[src/rtl/fifo_pkg.sv]
// Shared constants for the FIFO models: legal data widths, skid-buffer depth
// and the occupancy counter width.
package fifo_pkg;

    localparam int DW_9      = 9;
    localparam int DW_18     = 18;
    localparam int DW_36     = 36;
    localparam int BUF_DEPTH = 2;
    localparam int OCC_W     = 2;

    typedef logic [OCC_W-1:0] occ_t;

    function automatic bit legal_width(input int w);
        return (w == DW_9) || (w == DW_18) || (w == DW_36);
    endfunction

endpackage

[src/rtl/fifo_rd_skid_buf.sv]
// Two-entry in-order buffer with 1-bit wrapping pointers and an occupancy count.
// Data storage is deliberately not reset; only pointers and occupancy are.
module fifo_rd_skid_buf
    import fifo_pkg::*;
#(
    parameter int DATA_WIDTH = 36
) (
    input  logic                  clk_i,
    input  logic                  rst_ni,
    input  logic                  clear_i,
    input  logic                  wr_en_i,
    input  logic [DATA_WIDTH-1:0] wr_data_i,
    input  logic                  rd_en_i,
    output logic [DATA_WIDTH-1:0] rd_data_o,
    output occ_t                  occ_o
);

    logic [DATA_WIDTH-1:0] mem_q [BUF_DEPTH];
    logic                  wr_ptr_q;
    logic                  rd_ptr_q;
    occ_t                  occ_q;
    logic                  wr_ok;
    logic                  rd_ok;

    // A write into a full buffer is only taken when the same cycle frees a slot.
    assign wr_ok = wr_en_i & ((occ_q != occ_t'(BUF_DEPTH)) | rd_en_i);
    assign rd_ok = rd_en_i & (occ_q != '0);

    always_ff @(posedge clk_i or negedge rst_ni) begin
        if (!rst_ni) begin
            wr_ptr_q <= 1'b0;
            rd_ptr_q <= 1'b0;
            occ_q    <= '0;
        end else if (clear_i) begin
            wr_ptr_q <= 1'b0;
            rd_ptr_q <= 1'b0;
            occ_q    <= '0;
        end else begin
            if (wr_ok) wr_ptr_q <= ~wr_ptr_q;
            if (rd_ok) rd_ptr_q <= ~rd_ptr_q;
            occ_q <= occ_q + occ_t'(wr_ok) - occ_t'(rd_ok);
        end
    end

    always_ff @(posedge clk_i) begin
        if (wr_ok && !clear_i) mem_q[wr_ptr_q] <= wr_data_i;
    end

    assign rd_data_o = mem_q[rd_ptr_q];
    assign occ_o     = occ_q;

endmodule

[src/rtl/fifo_rd_streamer.sv]
// Turns a 1-cycle-latency FIFO read port into a valid/ready stream at 1 beat/cycle.
// Optional sticky error flag enabled by defining FIFO_RD_STREAMER_ERR_EN.
module fifo_rd_streamer
    import fifo_pkg::*;
#(
    parameter int DATA_WIDTH = 36
) (
    input  logic                  CLK,
    input  logic                  RESET_N,
    input  logic                  CLEAR,
    input  logic                  FIFO_EMPTY,
    input  logic                  FIFO_UNDERFLOW,
    input  logic [DATA_WIDTH-1:0] FIFO_RD_DATA,
    output logic                  FIFO_RD_EN,
    output logic                  M_VALID,
    input  logic                  M_READY,
    output logic [DATA_WIDTH-1:0] M_DATA,
    output logic                  ERR
);

    if (!legal_width(DATA_WIDTH)) begin : g_bad_width
        $error("fifo_rd_streamer: DATA_WIDTH %0d is not one of 9, 18, 36", DATA_WIDTH);
    end

    occ_t       occ;
    logic       inflight_q;
    logic       pop;
    logic       room;

    assign M_VALID = (occ != '0);
    assign pop     = M_VALID & M_READY;
    // Room for one more word counting the one already requested; a pop frees a slot now.
    assign room    = ({1'b0, occ} + {2'b00, inflight_q}) < 3'd2;
    assign FIFO_RD_EN = RESET_N & ~FIFO_EMPTY & ~CLEAR & (room | pop);

    always_ff @(posedge CLK or negedge RESET_N) begin
        if (!RESET_N) inflight_q <= 1'b0;
        else          inflight_q <= FIFO_RD_EN;
    end

    fifo_rd_skid_buf #(
        .DATA_WIDTH(DATA_WIDTH)
    ) u_buf (
        .clk_i     (CLK),
        .rst_ni    (RESET_N),
        .clear_i   (CLEAR),
        .wr_en_i   (inflight_q),
        .wr_data_i (FIFO_RD_DATA),
        .rd_en_i   (pop),
        .rd_data_o (M_DATA),
        .occ_o     (occ)
    );

`ifdef FIFO_RD_STREAMER_ERR_EN
    logic err_q;
    logic overflow;

    assign overflow = inflight_q & (occ == occ_t'(BUF_DEPTH)) & ~pop;

    always_ff @(posedge CLK or negedge RESET_N) begin
        if (!RESET_N)                         err_q <= 1'b0;
        else if (CLEAR)                       err_q <= 1'b0;
        else if (FIFO_UNDERFLOW || overflow)  err_q <= 1'b1;
    end

    assign ERR = err_q;
`else
    logic unused_underflow;
    assign unused_underflow = FIFO_UNDERFLOW;
    assign ERR = 1'b0;
`endif

endmodule

[config.mk]
export PLATFORM = ihp-sg13g2
export DESIGN_NAME = fifo_rd_streamer
export DESIGN_NICKNAME = d
export VERILOG_FILES = /design/src/rtl/fifo_pkg.sv /design/src/rtl/fifo_rd_skid_buf.sv /design/src/rtl/fifo_rd_streamer.sv
export SDC_FILE = /design/constraint.sdc
export NUM_CORES = 1
export LEC_CHECK = 0
export BUFFER_PORTS_ARGS = -buffer_cell sg13g2_buf_2
export CORE_ASPECT_RATIO = 1.1
export CORE_MARGIN = 17
export CORE_UTILIZATION = 54
export DETAILED_ROUTE_END_ITERATION = 12
export GPL_TIMING_DRIVEN = 0
export PLACE_DENSITY = 0.81
export SYNTH_ARGS = -nofsm -noshare
export SYNTH_HDL_FRONTEND = slang
export SYNTH_SLANG_ARGS = --single-unit
export TNS_END_PERCENT = 100
[constraint.sdc]
create_clock -name CLK -period 1.4 [get_ports CLK]
set_input_delay 0.14 -clock CLK [delete_from_list [all_inputs] [get_ports CLK]]
set_output_delay 0.14 -clock CLK [all_outputs]
set_load 0.02 [all_outputs]
After elaboration in Yosys (flattened, before gate mapping):

Memory sizes are Yosys's and may differ from the RTL's.
Cells that the tools add are included.

* register bits: 5
* output and inout bits: 39
* RAM bits: 72
* bits of input ports: 42
* memories kept: 1

* reductions and logical operators: 5
* equal/unequal tests: 1
* multiplexer cells: 7
* order comparisons: 1
* bitwise logic cells: 12
* add/subtract/negate cells: 3

Memory list
* u_buf.mem_q: words 2, width 36, read ports 1, clocked after memory_dff 0, write ports 1, line fifo_rd_skid_buf.sv:18 `logic [DATA_WIDTH-1:0] mem_q [BUF_DEPTH];`

Operator list (number)
* bitwise AND 1 bit: 6
* two-way mux 1 bit: 6
* nonzero test 2 bit: 3
* inverter 1 bit: 4
* adder 2 x 1 -> 3 bit: 1
* < comparator 3 x 2 -> 1 bit (second input constant): 1
* adder 2 x 1 -> 2 bit: 1
* two-way mux 2 bit: 1
* inequality test 2 bit (second input constant): 1
* bitwise OR 1 bit: 2
* subtractor 2 x 1 -> 2 bit: 1
* logical AND 1 bit: 1
* zero test 1 bit: 1

Depth between registers and ports, before layout:

Gate-level depths: netlist of run 1.

* word-level depth: 7
* depth in mapped cells: 6
* mapped depth without buffers: 4

Cells and area by module:

From an unflattened synthesis of run 1, not the netlist that was laid out.

* cells, all modules: 229
* area, all modules: 6404.8 um^2

By module, submodules not included
* fifo_rd_skid_buf: seq. area each 3723.1 um^2, area each 6265.1 um^2, times used 1, cells an instance 219
* fifo_rd_streamer: seq. area each 49.0 um^2, area each 139.7 um^2, times used 1, cells an instance 10

Least setup slack after synthesis of run 1:

OpenSTA, ideal clock, no wires.

* path type: reg2reg
* from: reg u_buf.occ_q[0] (netlist: u_buf.occ_o[0])
* to: mem u_buf.mem_q[0][15]
* period minus slack after synthesis: 0.981 ns
* path buffers: 2
* data arrival time: 0.859 ns
* cell stages (with the launch flop): 7
* setup time: 0.122 ns
* slack: 0.419 ns
* path through: dfrbpq_1 nand2b_1 o21ai_1 nor3_2 buf_8 buf_16 mux2_1

* cells in the longest elaborated chain, start to end: 7
* elaborated cells between the ends (all ways): 8

RTL lines
* start: declaration: line fifo_rd_skid_buf.sv:21 `occ_t occ_q;`
* start signal: assignment: line fifo_rd_skid_buf.sv:41 `occ_q <= occ_q + occ_t'(wr_ok) - occ_t'(rd_ok);`
* nonzero test 2 bit: line fifo_rd_streamer.sv:30 `assign M_VALID = (occ != '0);`
* bitwise AND 1 bit: line fifo_rd_streamer.sv:31 `assign pop = M_VALID & M_READY;`
* bitwise OR 1 bit *: line fifo_rd_skid_buf.sv:26 `assign wr_ok = wr_en_i & ((occ_q != occ_t'(BUF_DEPTH)) | rd_en_i);`
* bitwise AND 1 bit *: line fifo_rd_skid_buf.sv:26
* logical AND 1 bit *: line fifo_rd_skid_buf.sv:46 `if (wr_ok && !clear_i) mem_q[wr_ptr_q] <= wr_data_i;`
* two-way mux 1 bit *: line fifo_rd_skid_buf.sv:46
* two-way mux 1 bit (implied by the code) *: line fifo_rd_skid_buf.sv:46
* end: declaration: line fifo_rd_skid_buf.sv:18

Mark *: on every way between the ends. The rest lies on a longest branch, timed or not.

Worst setup path in the final report of run 1:

* from: reg u_buf.rd_ptr_q
* to: out M_DATA[28]

* cells in the longest elaborated chain, start to end: 1

RTL lines
* start: declaration: line fifo_rd_skid_buf.sv:20 `logic rd_ptr_q;`
* start signal: assignment: line fifo_rd_skid_buf.sv:40 `if (rd_ok) rd_ptr_q <= ~rd_ptr_q;`
* memory read (2 x 36 bit)
* end: declaration: line fifo_rd_streamer.sv:17 `output logic [DATA_WIDTH-1:0] M_DATA,`

No other way between the ends.

==> impl_metrics.prom, run 1 <==
# TYPE chip_impl_metric gauge
chip_impl_metric{name="slew-limit-headroom",unit=""} 0.916
chip_impl_metric{name="die_w",unit="um"} 138
chip_impl_metric{name="placement_cell_area",unit="um2"} 7680
chip_impl_metric{name="crit_buf_inv",unit=""} 5
chip_impl_metric{name="max_stage_delay",unit="ns"} 0.17
chip_impl_info{name="leading_cell_types_in_the_layout_fill_and_taps_excluded",value="sg13g2_mux2_1, sg13g2_buf_2, sg13g2_dfrbpq_1, sg13g2_tiehi, sg13g2_dlygate4sd3_1"} 1
chip_impl_metric{name="start_util",unit=""} 0.563
chip_impl_metric{name="place_congestion",unit=""} 0.529
chip_impl_metric{name="floorplan.rows",unit=""} 29
chip_impl_metric{name="post_synth.cell_area_avg",unit="um2"} 28.1
chip_impl_metric{name="die_area",unit="um2"} 20300
chip_impl_metric{name="synth-simple-area-share",unit=""} 0.0239
chip_impl_metric{name="grt_max_degree",unit=""} 17
chip_impl_metric{name="placement.io_buffers",unit=""} 78
chip_impl_metric{name="max_clock_freq",unit="GHz"} 0.757
chip_impl_metric{name="post_route_drc",unit=""} 0
chip_impl_metric{name="antenna_violating_nets_post_route",unit=""} 0
chip_impl_info{name="cts_tree",value="done"} 1
chip_impl_metric{name="power.static_leakage",unit="nW"} 243
chip_impl_metric{name="num_vias",unit=""} 2205
chip_impl_metric{name="syn_to_final_growth",unit="%"} 37.0
chip_impl_info{name="crit_path_end_kind",value="output port"} 1
chip_impl_metric{name="synth-xor-area-share",unit=""} 0.00228
chip_impl_info{name="critPathLaunchType",value="register"} 1
chip_impl_info{name="cpLargestDelayFamily",value="buffers and inverters"} 1
chip_impl_metric{name="power.internal",unit="W"} 0.00493
chip_impl_metric{name="fin_crit_sh",unit=""} 0.943
chip_impl_metric{name="report.final.slew_viol_count",unit=""} 0
chip_impl_metric{name="layoutNonFillerInstCount",unit=""} 438
chip_impl_metric{name="setup_violations",unit=""} 0
chip_impl_metric{name="max_slew.worst_pin.slew",unit="ns"} 0.211
chip_impl_metric{name="ys.warnings.count",unit=""} 1
chip_impl_metric{name="avgViaCountPerCell",unit=""} 5.03
chip_impl_metric{name="numClockSinks",unit=""} 77
chip_impl_metric{name="buffers_from_clock_root_to_sink_at_most",unit=""} 2
chip_impl_metric{name="whs",unit="ns"} 0.0149
chip_impl_info{name="largest_family_of_logic_cells_by_synthesized_area",value="multiplexers"} 1
chip_impl_metric{name="clkTransAtPathRegs",unit="ns"} 0.03
chip_impl_metric{name="swShare",unit=""} 0.180
chip_impl_info{name="synth.area.top_cells",value="sg13g2_dfrbpq_1, sg13g2_mux2_1, sg13g2_buf_16, sg13g2_mux2_2, sg13g2_buf_8"} 1
chip_impl_info{name="crit_chain",value="buf_2 -> buf_8 -> buf_4 -> buf_8 -> mux2_1 -> buf_2"} 1
chip_impl_info{name="failed_checks",value="max-fanout violations"} 1
chip_impl_metric{name="placement.setup.worst_slack",unit="ns"} -0.388
chip_impl_metric{name="layout_setup_ws",unit="ns"} 0.0798
chip_impl_metric{name="total_power",unit="W"} 0.00602
chip_impl_metric{name="die_h",unit="um"} 148
chip_impl_metric{name="design.portCount",unit=""} 81
chip_impl_metric{name="grt_first_pass_wirelength",unit="um"} 16200
chip_impl_metric{name="nNetsFinal",unit=""} 479
chip_impl_metric{name="synth_sequential_area_ratio",unit=""} 0.592
chip_impl_metric{name="p_sw",unit="W"} 0.00109
chip_impl_info{name="layout_commonest_cell",value="sg13g2_mux2_1"} 1
chip_impl_metric{name="synth_mux_area_frac",unit=""} 0.310
chip_impl_metric{name="power.share.combinational",unit=""} 0.162
chip_impl_metric{name="floorplan.core_area",unit="um2"} 11300
chip_impl_metric{name="drt-wirelength-per-cell",unit="um"} 24.5
chip_impl_metric{name="worstPathRequired",unit="ns"} 1.26
chip_impl_metric{name="layout_min_cycle_time",unit="ns"} 1.32
chip_impl_metric{name="synth-compound-area-share",unit=""} 0.0120
chip_impl_info{name="hp-class",value="input pin to register"} 1
chip_impl_metric{name="globalRouteTotalUtil",unit=""} 0.0729
chip_impl_metric{name="sequentialPowerShare",unit=""} 0.604
chip_impl_info{name="yosysTopAreaCell",value="sg13g2_dfrbpq_1"} 1
chip_impl_metric{name="antenna_found_initial",unit=""} 0
chip_impl_metric{name="timing.clock.skew",unit="ns"} 0.00208
chip_impl_metric{name="clock_latency_late_sink",unit="ns"} 0.32
chip_impl_metric{name="detail_route.wirelength",unit="um"} 10700
chip_impl_metric{name="drive_gt1_frac",unit=""} 0.297
chip_impl_metric{name="mappedNetlistArea",unit="um2"} 6370
chip_impl_metric{name="synth_top_area_frac",unit=""} 0.592
chip_impl_metric{name="cts_buffers",unit=""} 17
chip_impl_metric{name="place.detailed.instances",unit=""} 388
chip_impl_metric{name="grt_remaining_overflow",unit=""} 0
chip_impl_metric{name="synth_seq_cells",unit=""} 77
chip_impl_metric{name="fanout_violations",unit=""} 1
chip_impl_metric{name="number_of_global_route_vias_before_repair",unit=""} 2431
chip_impl_metric{name="drt_pre_antenna_iters",unit=""} 4
chip_impl_metric{name="crit_path_max_fanout",unit=""} 8
chip_impl_info{name="cts_root_buffer",value="sg13g2_buf_4"} 1
chip_impl_metric{name="post_synth_inst_count",unit=""} 227
chip_impl_metric{name="critical_path_arrival",unit="ns"} 1.18
chip_impl_metric{name="drtIter0Drc",unit=""} 72
chip_impl_metric{name="n_antenna_cell",unit=""} 0
chip_impl_info{name="worstSetupPathType",value="register to output port"} 1
chip_impl_metric{name="p_per_area",unit="nW/um2"} 690
chip_impl_info{name="worst_path_max_delay_cell",value="sg13g2_dfrbpq_1"} 1
chip_impl_metric{name="vdd.ir_drop.worst",unit="mV"} 27.4
chip_impl_metric{name="share_of_power_burned_in_the_clock_network",unit=""} 0.234
chip_impl_metric{name="hold_violations",unit=""} 0
chip_impl_info{name="status",value="finished with violations"} 1
chip_impl_metric{name="tap_cells",unit=""} 0
chip_impl_metric{name="ctsHtreeMaxLevel",unit=""} 4
chip_impl_metric{name="dpl.hpwl",unit="um"} 7980
chip_impl_metric{name="post-route-cell-area",unit="um2"} 8730
chip_impl_metric{name="drv.max_cap_violation_count",unit=""} 0
chip_impl_metric{name="synth.distinct_cells",unit=""} 23
==> synthesized netlist by cell type <==
cell type,instances
sg13g2_mux2_1,101
sg13g2_dfrbpq_1,77
sg13g2_mux2_2,7
sg13g2_buf_16,6
sg13g2_nor2_1,5
sg13g2_buf_1,4
sg13g2_o21ai_1,4
sg13g2_a21oi_1,3
sg13g2_buf_8,2
sg13g2_inv_1,2
sg13g2_nand2b_1,2
sg13g2_nor2b_1,2
sg13g2_nor3_2,2
sg13g2_a21o_1,1
sg13g2_buf_2,1
sg13g2_nand2_1,1
sg13g2_nand3_1,1
sg13g2_nor3_1,1
sg13g2_nor4_1,1
sg13g2_or2_2,1
sg13g2_tiehi,1
sg13g2_tielo,1
sg13g2_xor2_1,1
==> layout make-up <==
cell class / count / area, um2
clock buffer: 17 / 392
sequential: 77 / 3770
buffer: 13 / 379
inverter: 2 / 10.9
timing repair buffer: 120 / 1410
fill: 434 / 2590
tie: 73 / 530
clock inverter: 3 / 16.3
multi-input combinational: 133 / 2220
==> power by group through the flow <==
stage / Sequential [W] / Clock [W] / Combinational (W)
finish: 0.00364 / 0.00141 / 0.000977
global route: 0.00366 / 0.00153 / 0.00106
CTS: 0.00364 / 0.00144 / 0.000944
detailed placement: 0.00366 / 0 / 0.000913
global placement: 0.00365 / 0 / 0.000887
floorplan: 0.00361 / 0 / 0.000608
==> cell families (layout without fill, tap and decap cells) <==
group	after synthesis	count (layout)
multiplexers	108	108
flip-flops	77	77
AND/OR/NAND/NOR	16	16
buffers and inverters	15	155
AO/OA/AOI/OAI	8	8
other	2	73
XOR/XNOR	1	1
==> metrics by stage <==
stage,utilization,setup TNS [ns]
6_report,0.771,0
5_1_grt,0.771,-0.00331
4_1_cts,0.737,-0.00316
3_5_place_dp,0.679,-17.67
3_3_place_gp,0.671,0
2_1_floorplan,-,0
==> final timing paths <==
path / from / to / slack [ns] / depth (start not counted)
worst min register to register: u_buf.mem_q[1][16] / u_buf.mem_q[1][16] / 0.32 / 1
worst min-delay path: FIFO_RD_DATA[33] / u_buf.mem_q[1][33] / 0.01 / 2
worst max-delay path: u_buf.rd_ptr_q / M_DATA[28] / 0.08 / 6
worst max register to register: u_buf.occ_o[0] / u_buf.mem_q[1][18] / 0.08 / 8
max in group asynchronous: RESET_N / u_buf.wr_ptr_q / 1.34 / 1
min in group asynchronous: RESET_N / u_buf.occ_o[1] / 0.04 / 1
==> sequential cells by signal, indices dropped and copies added (netlist names) <==
name and count:
inflight_q 1, u_buf.mem_q 72, u_buf.occ_o 2, u_buf.rd_ptr_q 1
u_buf.wr_ptr_q 1
==> worst register-to-register path, delay by kind of cell (launching register included) <==
family | cells | stage delay, ns
compound gates | 1 | 0.13
simple gates | 2 | 0.19
flops | 1 | 0.22
mux | 1 | 0.18
buf+inv | 4 | 0.48
==> what timing repair did <==
item	CTS	global route
hold endpoints to repair	13	31
setup endpoints to repair	95	38
setup buffers	0	1
cloned	0	0
pin swaps	0	1
hold buffers	8	21
resized for setup	30	6
==> per-layer routing <==
metal   track usage  wire (um)  vias to the layer above  share of wire
Metal4     0.000701         46                        0         0.0043
Metal2        0.190       6300                      977           0.59
Metal3        0.112       4400                        7           0.41
Metal1            -          -                     1221              -
Metal5            0          0                        -              0
Note: power is estimated with default switching activity, not from simulation.
==> run 2, diff against run 1 <==
Settings changed: RECOVER_POWER from default to 25.
==> run 2 against run 1 <==
- the flow still finishes with violations (max-fanout violations)
- hold slack about the same
- global-route usage unchanged
- utilization down 0.096 points
- cell count unchanged
- die area unchanged
- first-iteration DRC count unchanged
- flip-flop and latch count unchanged
- total power about the same
- sequential share of layout area up 0.054 points
- critical path type unchanged
- critical endpoint unchanged
- largest power group unchanged
- highest routed layer unchanged
==> impl_metrics.prom, run 2 (synthesis results as in run 1) <==
# TYPE chip_impl_metric gauge
chip_impl_metric{name="antenna_found_initial",unit=""} 0
chip_impl_info{name="status",value="finished with violations"} 1
chip_impl_metric{name="floorplan.rows",unit=""} 29
chip_impl_metric{name="ctsHtreeMaxLevel",unit=""} 4
chip_impl_info{name="timing.rr.start",value="u_buf.occ_o[0]"} 1
chip_impl_info{name="crit_path_end_kind",value="output port"} 1
chip_impl_info{name="layout_commonest_cell",value="sg13g2_mux2_1"} 1
chip_impl_metric{name="max_slew.worst_pin.slew",unit="ns"} 0.184
chip_impl_info{name="cts_tree",value="done"} 1
chip_impl_metric{name="report.final.slew_viol_count",unit=""} 0
chip_impl_metric{name="avgViaCountPerCell",unit=""} 5.04
chip_impl_metric{name="nNetsFinal",unit=""} 479
chip_impl_metric{name="buffers_from_clock_root_to_sink_at_most",unit=""} 2
chip_impl_metric{name="multi_input_area",unit="um2"} 2210
chip_impl_metric{name="worstPathRequired",unit="ns"} 1.26
chip_impl_metric{name="tap_cells",unit=""} 0
chip_impl_info{name="leading_cell_types_in_the_layout_fill_and_taps_excluded",value="sg13g2_mux2_1, sg13g2_buf_2, sg13g2_dfrbpq_1, sg13g2_tiehi, sg13g2_dlygate4sd3_1"} 1
chip_impl_metric{name="dpl.hpwl",unit="um"} 7980
chip_impl_metric{name="timing.hold.worst_path_depth",unit=""} 2
chip_impl_metric{name="post-route-cell-area",unit="um2"} 8710
chip_impl_info{name="crit-reg2reg-capture",value="u_buf.mem_q[0][0]"} 1
chip_impl_metric{name="clkTransAtPathRegs",unit="ns"} 0.03
chip_impl_metric{name="cts_buffers",unit=""} 17
chip_impl_metric{name="start_util",unit=""} 0.563
chip_impl_metric{name="number_of_global_route_vias_before_repair",unit=""} 2431
chip_impl_metric{name="minimum_setup_slack_among_reg_to_reg_paths",unit="ns"} 0.09
chip_impl_metric{name="drt-wirelength-per-cell",unit="um"} 24.6
chip_impl_metric{name="hold_violations",unit=""} 0
chip_impl_metric{name="fanout_violations",unit=""} 1
chip_impl_metric{name="drtIter0Drc",unit=""} 72
chip_impl_info{name="hold-path-endpoint",value="u_buf.mem_q[1][33]"} 1
chip_impl_info{name="cts_root_buffer",value="sg13g2_buf_4"} 1
chip_impl_metric{name="placement.setup.worst_slack",unit="ns"} -0.388
chip_impl_info{name="hp-class",value="input pin to register"} 1
chip_impl_metric{name="globalRouteTotalUtil",unit=""} 0.0729
chip_impl_metric{name="slew-limit-headroom",unit=""} 0.927
chip_impl_metric{name="die_w",unit="um"} 138
chip_impl_info{name="startpoint",value="u_buf.rd_ptr_q"} 1
chip_impl_metric{name="grt_max_degree",unit=""} 17
chip_impl_metric{name="layout_min_cycle_time",unit="ns"} 1.32
chip_impl_metric{name="critical_path_arrival",unit="ns"} 1.18
chip_impl_metric{name="drv.max_cap_violation_count",unit=""} 0
chip_impl_metric{name="vdd.ir_drop.worst",unit="mV"} 27.4
chip_impl_info{name="worstHoldStart",value="FIFO_RD_DATA[33]"} 1
chip_impl_metric{name="placement_cell_area",unit="um2"} 7680
chip_impl_metric{name="drive_gt1_frac",unit=""} 0.290
chip_impl_metric{name="reg2regPathDepth",unit=""} 8
chip_impl_metric{name="final_core_util",unit=""} 0.770
chip_impl_metric{name="grt_remaining_overflow",unit=""} 0
chip_impl_metric{name="wl_metal4",unit="um"} 42
chip_impl_metric{name="placement.io_buffers",unit=""} 78
chip_impl_metric{name="floorplan.core_area",unit="um2"} 11300
chip_impl_metric{name="routed-wl-metal3",unit="um"} 4400
chip_impl_info{name="critPathLaunchType",value="register"} 1
chip_impl_metric{name="antenna_violating_nets_post_route",unit=""} 0
chip_impl_metric{name="numClockSinks",unit=""} 77
chip_impl_metric{name="place_congestion",unit=""} 0.529
chip_impl_info{name="failed_checks",value="max-fanout violations"} 1
chip_impl_metric{name="timing.clock.skew",unit="ns"} 0.00195
chip_impl_metric{name="power.static_leakage",unit="nW"} 243
chip_impl_metric{name="die_h",unit="um"} 148
chip_impl_metric{name="clock_latency_late_sink",unit="ns"} 0.32
chip_impl_metric{name="fin_crit_sh",unit=""} 0.943
chip_impl_metric{name="detail_route.wirelength",unit="um"} 10800
chip_impl_metric{name="whs",unit="ns"} 0.0149
chip_impl_info{name="top_register",value="u_buf.mem_q"} 1
chip_impl_metric{name="max_clock_freq",unit="GHz"} 0.757
chip_impl_metric{name="die_area",unit="um2"} 20300
chip_impl_metric{name="largest_reg_flops",unit=""} 72
chip_impl_metric{name="drt_pre_antenna_iters",unit=""} 4
chip_impl_metric{name="setup_violations",unit=""} 0
chip_impl_metric{name="metal2_length",unit="um"} 6330
chip_impl_metric{name="crit_path_max_fanout",unit=""} 8
chip_impl_metric{name="design.portCount",unit=""} 81
chip_impl_metric{name="post_route_drc",unit=""} 0
chip_impl_info{name="worstSetupPathType",value="register to output port"} 1
chip_impl_metric{name="num_vias",unit=""} 2209
chip_impl_metric{name="syn_to_final_growth",unit="%"} 36.8
chip_impl_metric{name="fillCellCount",unit=""} 436
chip_impl_metric{name="n_antenna_cell",unit=""} 0
chip_impl_metric{name="grt_first_pass_wirelength",unit="um"} 16200
chip_impl_metric{name="layout_setup_ws",unit="ns"} 0.0798
chip_impl_metric{name="p_per_area",unit="nW/um2"} 691
chip_impl_metric{name="ff_latch_area",unit="um2"} 3770
## run 2: cell count changes in the layout (fill, tap and decap cells not counted)
cell,delta
sg13g2_nor3_2,-1
sg13g2_buf_1,+2
sg13g2_buf_2,-2
sg13g2_nor3_1,+1
## run 2: report_power, final
part           total, W  internal, W  switching (W)
sequential      0.00364      0.00350       0.000135
combinational  0.000976     0.000568       0.000408
clock           0.00141     0.000865       0.000542
## run 2: timing repair
item	in CTS	in global routing
hold buffers	8	21
endpoints found under the hold margin	13	31
setup buffers	0	1
gates resized for setup	30	6
endpoints found under the setup margin	95	38
pin swaps	0	1
## run 2: stage by stage
stage	TNS [ns]	instances	power [W]
after floorplan	0	298	0.00422
after global placement	0	376	0.00453
after detailed placement	-17.67	388	0.00458
after CTS	-0.00316	416	0.00602
after global routing	-0.00331	438	0.00624
final	0	438	0.00602
## run 2: routing by layer
layer | global-route usage | part of all wire
Metal5 | 0 | 0
Metal4 | 0.000701 | 0.0039
Metal3 | 0.112 | 0.41
Metal2 | 0.190 | 0.59
## run 2: worst max-delay path by stage
| stage | cells after the start | to | slack, ns |
|---|---|---|---|
| 3_3_place_gp | 4 | M_DATA[21] | 0.27 |
| 4_1_cts | 6 | M_DATA[7] | -0.002 |
| 6_report | 6 | M_DATA[28] | 0.08 |
| 3_5_place_dp | 8 | u_buf.mem_q[0][23] | -0.39 |
| 2_1_floorplan | 6 | u_buf.mem_q[0][15] | 0.42 |
| 5_1_grt | 6 | M_DATA[7] | -0.003 |
## run 2: final cells by class
class	count	share of cell area
inverters	2	0.00125
clock inverters	3	0.00187
repair buffers	120	0.161
tie cells	73	0.0608
multi-input cells	133	0.253
flip-flops and latches	77	0.433
clock buffers	17	0.0450
plain buffers	13	0.0435
## run 2: critical path: stages, from the launching register on
cell,delay (ns)
sg13g2_dfrbpq_1,0.17
sg13g2_buf_2,0.10
sg13g2_buf_8,0.10
sg13g2_buf_4,0.11
sg13g2_buf_8,0.09
sg13g2_mux2_1,0.17
sg13g2_buf_2,0.10
==> run 3, diff against run 2 <==
Settings changed: SYNTH_HIERARCHICAL from default to 1.
==> run 3 against run 2 <==
- the run still ends with max-fanout violations unresolved
- flip-flop and latch count is the same
- sequential power is essentially flat
- critical path depth grew 5
- routed wire length grew 5.9%
- clock-buffer cell count is the same
- die area grew 0.41%
- largest cell class unchanged
- highest routed layer unchanged
==> impl_metrics.prom, run 3 <==
# TYPE chip_impl_metric gauge
chip_impl_info{name="status",value="finished with violations"} 1
chip_impl_info{name="failed_checks",value="max-fanout violations"} 1
chip_impl_metric{name="timing.clock.skew",unit="ns"} 0.00230
chip_impl_metric{name="n_antenna_cell",unit=""} 0
chip_impl_metric{name="die_area",unit="um2"} 20400
chip_impl_info{name="post-synth-top-count-cell",value="sg13g2_mux2_1"} 1
chip_impl_metric{name="die_h",unit="um"} 148
chip_impl_info{name="timing.rr.start",value="u_buf/occ_o[1]"} 1
chip_impl_metric{name="grt_max_degree",unit=""} 17
chip_impl_metric{name="synth_seq_cells",unit=""} 77
chip_impl_metric{name="synth_sequential_area_ratio",unit=""} 0.589
chip_impl_info{name="hp-class",value="input pin to register"} 1
chip_impl_metric{name="max_slew.worst_pin.slew",unit="ns"} 0.194
chip_impl_metric{name="fin_crit_sh",unit=""} 0.940
chip_impl_info{name="hold-path-endpoint",value="u_buf/mem_q[1][32]"} 1
chip_impl_metric{name="report.final.slew_viol_count",unit=""} 0
chip_impl_metric{name="layout_min_cycle_time",unit="ns"} 1.32
chip_impl_metric{name="mappedNetlistArea",unit="um2"} 6400
chip_impl_metric{name="vdd.ir_drop.worst",unit="mV"} 6.57
chip_impl_info{name="cts_root_buffer",value="sg13g2_buf_4"} 1
chip_impl_metric{name="dpl.hpwl",unit="um"} 8140
chip_impl_metric{name="grt_first_pass_wirelength",unit="um"} 17400
chip_impl_metric{name="globalRouteTotalUtil",unit=""} 0.0786
chip_impl_metric{name="synth.distinct_cells",unit=""} 25
chip_impl_metric{name="p_per_area",unit="nW/um2"} 666
chip_impl_metric{name="start_util",unit=""} 0.566
chip_impl_info{name="worstHoldStart",value="FIFO_RD_DATA[32]"} 1
chip_impl_metric{name="floorplan.core_area",unit="um2"} 11300
chip_impl_metric{name="detail_route.wirelength",unit="um"} 11400
chip_impl_metric{name="slew-limit-headroom",unit=""} 0.923
chip_impl_metric{name="drtIter0Drc",unit=""} 114
chip_impl_metric{name="power.static_leakage",unit="nW"} 231
chip_impl_metric{name="setup_violations",unit=""} 0
chip_impl_metric{name="synth-xor-area-share",unit=""} 0.00227
chip_impl_metric{name="cts_buffers",unit=""} 17
chip_impl_metric{name="antenna_found_initial",unit=""} 0
chip_impl_info{name="synth_common_cells",value="sg13g2_mux2_1, sg13g2_dfrbpq_1, sg13g2_mux2_2"} 1
chip_impl_metric{name="drive_gt1_frac",unit=""} 0.274
chip_impl_metric{name="place_congestion",unit=""} 0.500
chip_impl_metric{name="antenna_violating_nets_post_route",unit=""} 0
chip_impl_info{name="yosysTopAreaCell",value="sg13g2_dfrbpq_1"} 1
chip_impl_info{name="synth.area.top_cells",value="sg13g2_dfrbpq_1, sg13g2_mux2_1, sg13g2_buf_16, sg13g2_mux2_2, sg13g2_buf_8"} 1
chip_impl_metric{name="nNetsFinal",unit=""} 498
chip_impl_metric{name="synth-compound-area-share",unit=""} 0.0142
chip_impl_metric{name="buffers_from_clock_root_to_sink_at_most",unit=""} 2
chip_impl_metric{name="post_synth_inst_count",unit=""} 229
chip_impl_metric{name="crit_path_max_fanout",unit=""} 8
chip_impl_metric{name="placement_cell_area",unit="um2"} 7720
chip_impl_info{name="crit-reg2reg-capture",value="u_buf/mem_q[0][32]"} 1
chip_impl_metric{name="total_power",unit="W"} 0.00602
chip_impl_metric{name="drv.max_cap_violation_count",unit=""} 0
chip_impl_metric{name="largest_reg_flops",unit=""} 72
chip_impl_metric{name="placement.io_buffers",unit=""} 78
chip_impl_metric{name="synth-simple-area-share",unit=""} 0.0258
chip_impl_metric{name="synth_top_area_frac",unit=""} 0.589
chip_impl_metric{name="ys.warnings.count",unit=""} 4
chip_impl_info{name="worstSetupPathType",value="register to register"} 1
chip_impl_info{name="layout_commonest_cell",value="sg13g2_mux2_1"} 1
chip_impl_metric{name="critical_path_arrival",unit="ns"} 1.53
chip_impl_info{name="crit_path_end_kind",value="register"} 1
chip_impl_info{name="synth-main-ff-cell",value="sg13g2_dfrbpq_1"} 1
chip_impl_metric{name="synth_mux_area_frac",unit=""} 0.308
chip_impl_metric{name="drt-wirelength-per-cell",unit="um"} 24.9
chip_impl_metric{name="numClockSinks",unit=""} 77
chip_impl_metric{name="avgViaCountPerCell",unit=""} 5.00
chip_impl_info{name="largest_family_of_logic_cells_by_synthesized_area",value="multiplexers"} 1
chip_impl_info{name="top_register",value="u_buf/mem_q"} 1
chip_impl_metric{name="post_synth.cell_area_avg",unit="um2"} 28.0
chip_impl_metric{name="timing.hold.worst_path_depth",unit=""} 2
chip_impl_metric{name="post_route_drc",unit=""} 0
chip_impl_info{name="leading_cell_types_in_the_layout_fill_and_taps_excluded",value="sg13g2_mux2_1, sg13g2_dfrbpq_1, sg13g2_buf_2, sg13g2_tiehi, sg13g2_dlygate4sd3_1"} 1
chip_impl_metric{name="number_of_global_route_vias_before_repair",unit=""} 2532
chip_impl_metric{name="fanout_violations",unit=""} 1
chip_impl_metric{name="reg2regPathDepth",unit=""} 11
chip_impl_metric{name="die_w",unit="um"} 138
chip_impl_metric{name="grt_remaining_overflow",unit=""} 0
chip_impl_metric{name="ctsHtreeMaxLevel",unit=""} 4
chip_impl_metric{name="post-route-cell-area",unit="um2"} 9040
chip_impl_metric{name="design.portCount",unit=""} 81
chip_impl_metric{name="max_clock_freq",unit="GHz"} 0.760
chip_impl_metric{name="clkTransAtPathRegs",unit="ns"} 0.03
chip_impl_metric{name="syn_to_final_growth",unit="%"} 41.2
chip_impl_metric{name="worstPathRequired",unit="ns"} 1.61
chip_impl_metric{name="floorplan.rows",unit=""} 29
chip_impl_metric{name="minimum_setup_slack_among_reg_to_reg_paths",unit="ns"} 0.08
chip_impl_info{name="critPathLaunchType",value="register"} 1
chip_impl_info{name="cts_tree",value="done"} 1
chip_impl_metric{name="tap_cells",unit=""} 0
chip_impl_info{name="rsz0062_at_grt",value="no"} 1
chip_impl_metric{name="clock_latency_late_sink",unit="ns"} 0.33
chip_impl_metric{name="hold_violations",unit=""} 0
chip_impl_metric{name="drt_pre_antenna_iters",unit=""} 4
chip_impl_metric{name="num_vias",unit=""} 2287
chip_impl_metric{name="fin_setup_tns",unit="ns"} 0
==> run 3: cell families (layout without fill, tap and decap cells) <==
| group | count (synthesis) | count (layout) |
|---|---|---|
| other | 2 | 73 |
| buffers and inverters | 16 | 173 |
| AO/OA/AOI/OAI | 9 | 9 |
| flip-flops | 77 | 77 |
| multiplexers | 108 | 108 |
| XOR/XNOR | 1 | 1 |
| AND/OR/NAND/NOR | 16 | 16 |
==> run 3: worst max-delay path by stage <==
stage                         from                  to  slack (ns)  cells after the start
global route        u_buf/occ_o[1]   u_buf/mem_q[0][4]       0.002                     11
CTS                 u_buf/occ_o[1]   u_buf/mem_q[1][6]      0.0008                     11
detailed placement  u_buf/occ_o[1]  u_buf/mem_q[0][30]       -0.62                     11
global placement    u_buf/occ_o[1]   u_buf/mem_q[1][6]        0.17                      8
finish              u_buf/occ_o[1]  u_buf/mem_q[0][32]        0.08                     11
floorplan           u_buf/occ_o[1]   u_buf/mem_q[0][0]        0.19                      8
==> run 3: area by class of cell <==
type	count	area, um2
clock buffers	17	392
fillers	414	2270
flip-flops and latches	77	3780
repair buffers	138	1720
clock inverters	3	16.3
multi-input cells	134	2230
tie cells	73	530
plain buffers	12	354
inverters	3	21.8
==> run 3: power by group <==
group | internal, W | switching, W
Combinational | 0.000549 | 0.000400
Sequential | 0.00351 | 0.000140
Clock | 0.000867 | 0.000555
Total | 0.00492 | 0.00109
==> run 3: worst max-delay path, cell delays in order, from the launching register on <==
cell and delay [ns]:
sg13g2_dfrbpq_2 0.20, sg13g2_buf_8 0.08, sg13g2_or2_1 0.08, sg13g2_nand2_2 0.06, sg13g2_inv_4 0.04, sg13g2_o21ai_1 0.12
sg13g2_nor3_2 0.12, sg13g2_buf_8 0.11, sg13g2_buf_16 0.08, sg13g2_buf_16 0.07, sg13g2_buf_8 0.08, sg13g2_mux2_1 0.16
==> run 3: per-layer routing <==
metal   wire length [um]  part of all wire  up-vias  GRT usage
Metal3              4430              0.39       34      0.109
Metal2              6830              0.60      985      0.221
Metal5                 0                 0        -          0
Metal4               136             0.012        0          0
Metal1                 -                 -     1268          -
==> run 3: what timing repair did <==
action,in CTS,in global routing
hold endpoints to repair,31,27
hold buffers,20,17
endpoints found under the setup margin,100,69
gates resized for setup,42,6
setup buffers,3,7
pin swaps,3,5
==> run 3: per-stage QoR <==
stage | setup WS (ns) | hold WS [ns] | instances | utilization
final | 0.0840 | 0.0228 | 457 | 0.799
after detailed placement | -0.617 | 0.278 | 391 | 0.683
after global routing | 0.00163 | 0.00218 | 457 | 0.799
after CTS | 0.000753 | 0.000237 | 434 | 0.769
after floorplan | 0.186 | 0.196 | 300 | -
after global placement | 0.173 | 0.276 | 378 | 0.674
